## config.mk

```make
export PLATFORM = ihp-sg13g2
export DESIGN_NAME = imem_loader_server
export DESIGN_NICKNAME = d
export VERILOG_FILES = /design/src/rtl/imem_pkg.sv /design/src/rtl/imem_word_ram.sv /design/src/rtl/imem_loader_server.sv
export SDC_FILE = /design/constraint.sdc
export NUM_CORES = 2
export LEC_CHECK = 0
export BUFFER_PORTS_ARGS = -buffer_cell sg13g2_buf_2
export CAP_MARGIN = 20
export CELL_PAD_IN_SITES_DETAIL_PLACEMENT = 0
export CELL_PAD_IN_SITES_GLOBAL_PLACEMENT = 2
export CORE_UTILIZATION = 40
export CTS_BUF_LIST = sg13g2_buf_2
export CTS_CLUSTER_SIZE = 8
export DETAILED_ROUTE_END_ITERATION = 8
export PLACE_DENSITY = 0.75
export RECOVER_POWER = 100
export SLEW_MARGIN = 30
export SYNTH_ARGS = -nofsm -noshare
export SYNTH_HDL_FRONTEND = slang
export SYNTH_SLANG_ARGS = --single-unit
```

## constraint.sdc

```tcl
create_clock -name clk -period 3.5 [get_ports clk]
set_input_delay 0.175 -clock clk [delete_from_list [all_inputs] [get_ports clk]]
set_output_delay 0.175 -clock clk [all_outputs]
set_load 0.03 [all_outputs]
```

## src/rtl/imem_pkg.sv

```systemverilog
// Shared types and constants for the instruction-memory boot loader.
// Optional feature macro: IMEM_LOADER_CHECKSUM_EN adds the CHK state
// (one trailing XOR checksum byte after the payload).
package imem_pkg;

   // Width of the big-endian word-count header
   localparam int HDR_W = 16;

   // Word returned for unloaded, out-of-range or not-yet-running fetches
   localparam logic [31:0] NOP_WORD_DEFAULT = 32'hff000000;

   typedef enum logic [2:0] {
      HDR0  = 3'd0,
      HDR1  = 3'd1,
      WORDS = 3'd2,
`ifdef IMEM_LOADER_CHECKSUM_EN
      CHK   = 3'd3,
`endif
      RUN   = 3'd4,
      ERR   = 3'd5
   } imem_state_t;

endpackage

```

## src/rtl/imem_word_ram.sv

```systemverilog
// DEPTH_WORDS x 32 instruction store: synchronous write, registered read,
// plus one valid bit per word so unwritten words can be reported as empty
// without a clearing sweep. Only the valid bits are reset; the data array
// stays resetless so it maps onto block RAM.
module imem_word_ram #(
   parameter int DEPTH_WORDS = 64,
   parameter int AW          = (DEPTH_WORDS > 1) ? $clog2(DEPTH_WORDS) : 1
) (
   input  logic          clk,
   input  logic          rst,
   input  logic          wr_en,
   input  logic [AW-1:0] wr_addr,
   input  logic [31:0]   wr_data,
   input  logic          rd_en,
   input  logic [AW-1:0] rd_addr,
   output logic [31:0]   rd_data,
   output logic          rd_valid
);

   logic [31:0]            mem [DEPTH_WORDS];
   logic [DEPTH_WORDS-1:0] valid_bits;

   // Data array write and registered read (no reset so it infers block RAM)
   always_ff @(posedge clk) begin
      if (wr_en) begin
         mem[wr_addr] <= wr_data;
      end
      if (rd_en) begin
         rd_data <= mem[rd_addr];
      end
   end

   // Per-word valid bits and the registered valid flag of the last read
   always_ff @(posedge clk or posedge rst) begin
      if (rst) begin
         valid_bits <= '0;
         rd_valid   <= 1'b0;
      end else begin
         if (wr_en) begin
            valid_bits[wr_addr] <= 1'b1;
         end
         if (rd_en) begin
            rd_valid <= valid_bits[rd_addr];
         end
      end
   end

endmodule

```

## src/rtl/imem_loader_server.sv

```systemverilog
// Boot loader + instruction server. A byte stream (16-bit big-endian word
// count, then big-endian 32-bit words) fills the instruction RAM while the
// CPU is held; once the load completes the CPU is released and fetches are
// served with one cycle of latency.
// Optional feature macro: IMEM_LOADER_CHECKSUM_EN -- expect one trailing
// byte equal to the XOR of all payload bytes before entering RUN.
module imem_loader_server
   import imem_pkg::*;
#(
   parameter int          DEPTH_WORDS = 64,
   parameter logic [31:0] NOP_WORD    = NOP_WORD_DEFAULT
) (
   input  logic        clk,
   input  logic        rst,
   input  logic [31:0] fetch_addr_i,
   input  logic        fetch_en_i,
   output logic [31:0] instruction_o,
   input  logic [7:0]  load_byte_i,
   input  logic        load_valid_i,
   output logic        load_ready_o,
   output logic        cpu_hold_o,
   output logic        load_err_o
);

   localparam int AW = (DEPTH_WORDS > 1) ? $clog2(DEPTH_WORDS) : 1;

   imem_state_t      state;
   logic [HDR_W-1:0] count_reg;
   logic [HDR_W-1:0] ptr_reg;
   logic [1:0]       byte_idx_reg;
   logic [23:0]      asm_reg;
`ifdef IMEM_LOADER_CHECKSUM_EN
   logic [7:0]       csum_reg;
`endif
   logic             hit_reg;

   logic [HDR_W-1:0] hdr_count;
   logic             hdr_bad;
   logic             last_word;
   logic             in_range;
   logic             wr_en;
   logic [31:0]      wr_data;
   logic             rd_en;
   logic [31:0]      rd_data;
   logic             rd_valid;

   // Header decode: count_reg already holds the high byte while in HDR1
   assign hdr_count = {count_reg[HDR_W-1:8], load_byte_i};
   assign hdr_bad   = (hdr_count == '0) || (32'(hdr_count) > 32'(DEPTH_WORDS));
   assign last_word = (ptr_reg == count_reg - HDR_W'(1));

   // The 4th byte of a word completes it and is written on the same edge
   assign wr_en   = (state == WORDS) && load_valid_i && (byte_idx_reg == 2'd3);
   assign wr_data = {asm_reg, load_byte_i};

   // Addresses never wrap: anything at or above DEPTH_WORDS is a miss
   assign in_range = (fetch_addr_i < 32'(DEPTH_WORDS));
   assign rd_en    = (state == RUN) && fetch_en_i && in_range;

   imem_word_ram #(
      .DEPTH_WORDS (DEPTH_WORDS),
      .AW          (AW)
   ) u_ram (
      .clk      (clk),
      .rst      (rst),
      .wr_en    (wr_en),
      .wr_addr  (ptr_reg[AW-1:0]),
      .wr_data  (wr_data),
      .rd_en    (rd_en),
      .rd_addr  (fetch_addr_i[AW-1:0]),
      .rd_data  (rd_data),
      .rd_valid (rd_valid)
   );

   // Load FSM with registered handshake/status outputs
   always_ff @(posedge clk or posedge rst) begin
      if (rst) begin
         state        <= HDR0;
         count_reg    <= '0;
         ptr_reg      <= '0;
         byte_idx_reg <= 2'd0;
         asm_reg      <= '0;
`ifdef IMEM_LOADER_CHECKSUM_EN
         csum_reg     <= 8'd0;
`endif
         load_ready_o <= 1'b1;
         cpu_hold_o   <= 1'b1;
         load_err_o   <= 1'b0;
      end else begin
         case (state)
            HDR0: begin
               if (load_valid_i) begin
                  count_reg[HDR_W-1:8] <= load_byte_i;
                  state                <= HDR1;
               end
            end
            HDR1: begin
               if (load_valid_i) begin
                  if (hdr_bad) begin
                     state        <= ERR;
                     load_ready_o <= 1'b0;
                     load_err_o   <= 1'b1;
                  end else begin
                     count_reg    <= hdr_count;
                     ptr_reg      <= '0;
                     byte_idx_reg <= 2'd0;
`ifdef IMEM_LOADER_CHECKSUM_EN
                     csum_reg     <= 8'd0;
`endif
                     state        <= WORDS;
                  end
               end
            end
            WORDS: begin
               if (load_valid_i) begin
                  asm_reg      <= {asm_reg[15:0], load_byte_i};
                  byte_idx_reg <= byte_idx_reg + 2'd1;
`ifdef IMEM_LOADER_CHECKSUM_EN
                  csum_reg     <= csum_reg ^ load_byte_i;
`endif
                  if (byte_idx_reg == 2'd3) begin
                     ptr_reg <= ptr_reg + HDR_W'(1);
                     if (last_word) begin
`ifdef IMEM_LOADER_CHECKSUM_EN
                        state        <= CHK;
`else
                        state        <= RUN;
                        load_ready_o <= 1'b0;
                        cpu_hold_o   <= 1'b0;
`endif
                     end
                  end
               end
            end
`ifdef IMEM_LOADER_CHECKSUM_EN
            CHK: begin
               if (load_valid_i) begin
                  load_ready_o <= 1'b0;
                  if (load_byte_i == csum_reg) begin
                     state      <= RUN;
                     cpu_hold_o <= 1'b0;
                  end else begin
                     state      <= ERR;
                     load_err_o <= 1'b1;
                  end
               end
            end
`endif
            RUN: begin
            end
            ERR: begin
            end
            default: begin
               state        <= ERR;
               load_ready_o <= 1'b0;
               cpu_hold_o   <= 1'b1;
               load_err_o   <= 1'b1;
            end
         endcase
      end
   end

   // Remember whether the last RUN fetch hit the array; held when fetch_en_i is low
   always_ff @(posedge clk or posedge rst) begin
      if (rst) begin
         hit_reg <= 1'b0;
      end else if ((state == RUN) && fetch_en_i) begin
         hit_reg <= in_range;
      end
   end

   // Output is selected purely from registered RAM data and registered flags
   assign instruction_o = (hit_reg && rd_valid) ? rd_data : NOP_WORD;

endmodule

```

==> summary.md <==
| Metric | Value |
|---|---|
| TNS Setup | `0 ps` |
| Worst setup EP type | `flop` |
| Antenna-violating nets left | `0` |
| Multi-input gate area | `0.0696 mm2` |
| CP Data Required Time | `4390 ps` |
| Run status | `finished with violations` |
| IO Pins | `79` |
| P_int | `39300 uW` |
| Net count, final | `10300` |
| Initial Util | `40.3%` |
| PwrDens | `224 mW/mm2` |
| Failing checks | `fanout limit` |
| VDD IR max | `2590 uV` |
| CTS Buf Count | `691` |
| Total GRT Usage | `11.5%` |
| Number of global-route vias before repair | `70100` |
| Max FFs per register | `2048` |
| Synthesized instance count | `7041` |
| Fin. max-slew vios | `0` |
| Final Hold Fails | `0` |
| DP Area | `0.203 mm2` |
| Final setup vio count | `0` |
| Primary FF master, synth | `dfrbpq_1` |
| P_sw | `8080 uW` |
| Vias | `64800` |
| # fillers | `26800` |
| Vias per inst | `6.15` |
| Synthesized cell area | `0.189 mm2` |
| Final core utilization | `44.9%` |
| Post-DP HPWL | `361000 um` |
| Commonest non-fill, non-tap cells in the layout | `2210 x dfrbpq_1, 2162 x mux2_1, 2080 x tiehi` |
| Initial antenna violation count | `16` |
| Worst setup path class | `reg -> reg` |
| Insertion delay to the later sink of the worst-skew pair | `1060 ps` |
| Reg2reg setup slack | `240 ps` |
| Final Instance Area | `0.211 mm2` |
| Inst Count DP | `9464` |
| Die X | `723 um` |
| Clock skew | `68.3 ps` |
| Tap Count | `0` |
| Placer Congestion | `0.478` |
| Fin crit share | `93.1%` |
| CTS tree | `built` |
| Depth of the most critical reg-to-reg path | `7` |
| #FFs+latches synth | `2210` |
| Input/output buffers | `78` |
| Synth warnings | `1` |
| First-pass GRT wire length | `659000 um` |
| Worst Tran Pin Value | `1120 ps` |
| Minimum clock period | `3260 ps` |
| Clock transition at path regs | `60 ps` |
| Crit path DAT | `4140 ps` |
| Critical path peak fanout | `8` |
| Pleak | `17.2 uW` |
| Finished Layout Cells | `10500` |
| H-tree depth | `7` |
| Clock power share | `24.4%` |
| Commonest non-fill, non-tap cell in the layout | `dfrbpq_1` |
| Postcts setup bufs | `0` |
| Switch share | `17.0%` |
| Regs by FF count | `u_ram.mem: 2048 flops, u_ram.valid_bits: 64 flops, u_ram.rd_data: 32 flops` |
| Clk buf depth | `4` |
| Row count | `181` |
| Reg area | `0.108 mm2` |
| Relative slew slack | `55.3%` |
| Sequential-to-total area share from yosys stat | `57.1%` |
| Reg with most FFs | `u_ram.mem` |
| WL per Instance | `45.5 um` |
| Max-fanout violation count | `1` |
| Total wire length | `480000 um` |
| Fraction of layout cells with a size suffix above 1 | `9.29%` |
| F_max | `307 MHz` |
| Hold Path Cell Cnt | `5` |
| DR iter-0 viols | `3562` |
| Clock sinks | `2210` |
| Core area | `0.471 mm2` |
| RSZ-0062 raised after global routing | `false` |
| Largest net degree at the start of global routing | `17` |
| Tot Pwr | `47400 uW` |
| DRC Markers | `0` |
| Max Cap Violations | `0` |
| DR pass1 iterations | `5` |
| Root Driver | `buf_2` |
| Netlist cell types | `38` |
| Crit start category | `flop` |
| Syn_area_per_cell | `26.9 um2` |
| Die height | `723 um` |
| Synth-to-layout area growth | `11.6%` |
| Register share of total power | `71.6%` |
| Grt total ovfl | `0` |
| Die area | `0.523 mm2` |
| Combinational fraction of design power | `4.0%` |
| Worst hold path class | `in -> reg` |
-- power groups by stage --
stage,registers [uW],clock network [uW],logic (uW)
2_1_floorplan,34500,0,1340
3_3_place_gp,34500,0,1820
3_5_place_dp,34500,0,1820
4_1_cts,34000,11400,1850
5_1_grt,33900,12700,2030
6_report,34000,11600,1890
-- stage by stage --
stage                     hold slack (ps)  setup slack (ps)
final                                 246               242
after global routing                 4.77               166
after floorplan                       260               895
after detailed placement              275               404
after global placement                271               392
after CTS                            5.68               555
-- layer usage --
layer   track usage (%)  vias to the layer above  wire length, um
Metal2             25.6                    31500           237000
Metal1                -                    32200                -
Metal3             20.3                     1061           232000
Metal4            0.268                       21            10400
Metal5                0                        -              263
-- worst max-delay path, cell delays in order, from the launching register on --
cell and delay (ps):
dfrbpq_1 360, inv_1 370, nand3_1 530, or2_1 250, nor2_1 360, buf_1 550, buf_1 440, mux2_1 250
-- Yosys cell counts, types with 3 or more instances --
cell type / instances / area, um2
a21o_1: 4 / 50.8
a21oi_1: 64 / 581
a221oi_1: 49 / 711
a22oi_1: 124 / 1350
and2_1: 75 / 680
and3_1: 4 / 50.8
buf_1: 308 / 2240
buf_2: 99 / 898
buf_4: 206 / 2990
buf_8: 220 / 5190
dfrbpq_1: 2210 / 108000
inv_1: 25 / 136
inv_2: 3 / 21.8
mux2_1: 2162 / 39200
mux4_1: 471 / 17900
nand2_1: 203 / 1470
nand2_2: 6 / 65.3
nand2b_1: 171 / 1550
nand3_1: 76 / 689
nand4_1: 47 / 512
nor2_1: 132 / 958
nor2_2: 9 / 98.0
nor2b_1: 34 / 308
nor3_1: 25 / 227
nor3_2: 8 / 131
nor4_1: 22 / 240
nor4_2: 10 / 218
o21ai_1: 215 / 1950
or2_1: 24 / 218
or3_1: 5 / 63.5
xnor2_1: 12 / 174
xor2_1: 10 / 145
-- layout make-up --
class / count / share of cell area (%)
Multi-Input combinational cell: 3969 / 32.9
Clock buffer: 785 / 3.37
Timing Repair Buffer: 1227 / 4.62
Tie cell: 2080 / 7.14
Inverter: 28 / 0.0747
Antenna cell: 2 / 0.00515
Clock inverter: 241 / 0.658
Sequential cell: 2210 / 51.2
-- cell families (layout without fill, tap and decap cells) --
group | after synthesis | count (layout) | synth area share (%)
compound gates | 456 | 456 | 2.45
mux | 2633 | 2633 | 30.2
buf+inv | 861 | 2281 | 6.05
flops | 2210 | 2210 | 57.1
simple gates | 858 | 858 | 4.00
xor+xnor | 22 | 22 | 0.169
other cells | 1 | 2082 | 0.00383
-- final timing paths --
path | start | endpoint
setup / recovery | ptr_reg[5] | u_ram.mem[25][14]
hold / removal | load_valid_i | state[0]
setup reg to reg | ptr_reg[5] | u_ram.mem[25][14]
hold reg to reg | load_err_o | load_err_o
max in group asynchronous | rst | u_ram.valid_bits[11]
min in group asynchronous | rst | u_ram.valid_bits[52]
-- repair_timing --
item | 4_1_cts | 5_1_grt
hold buffers | 48 | 2
gates resized for setup | 0 | 0
hold endpoints to repair | 411 | 3
Note: power is estimated with default switching activity, not from simulation.
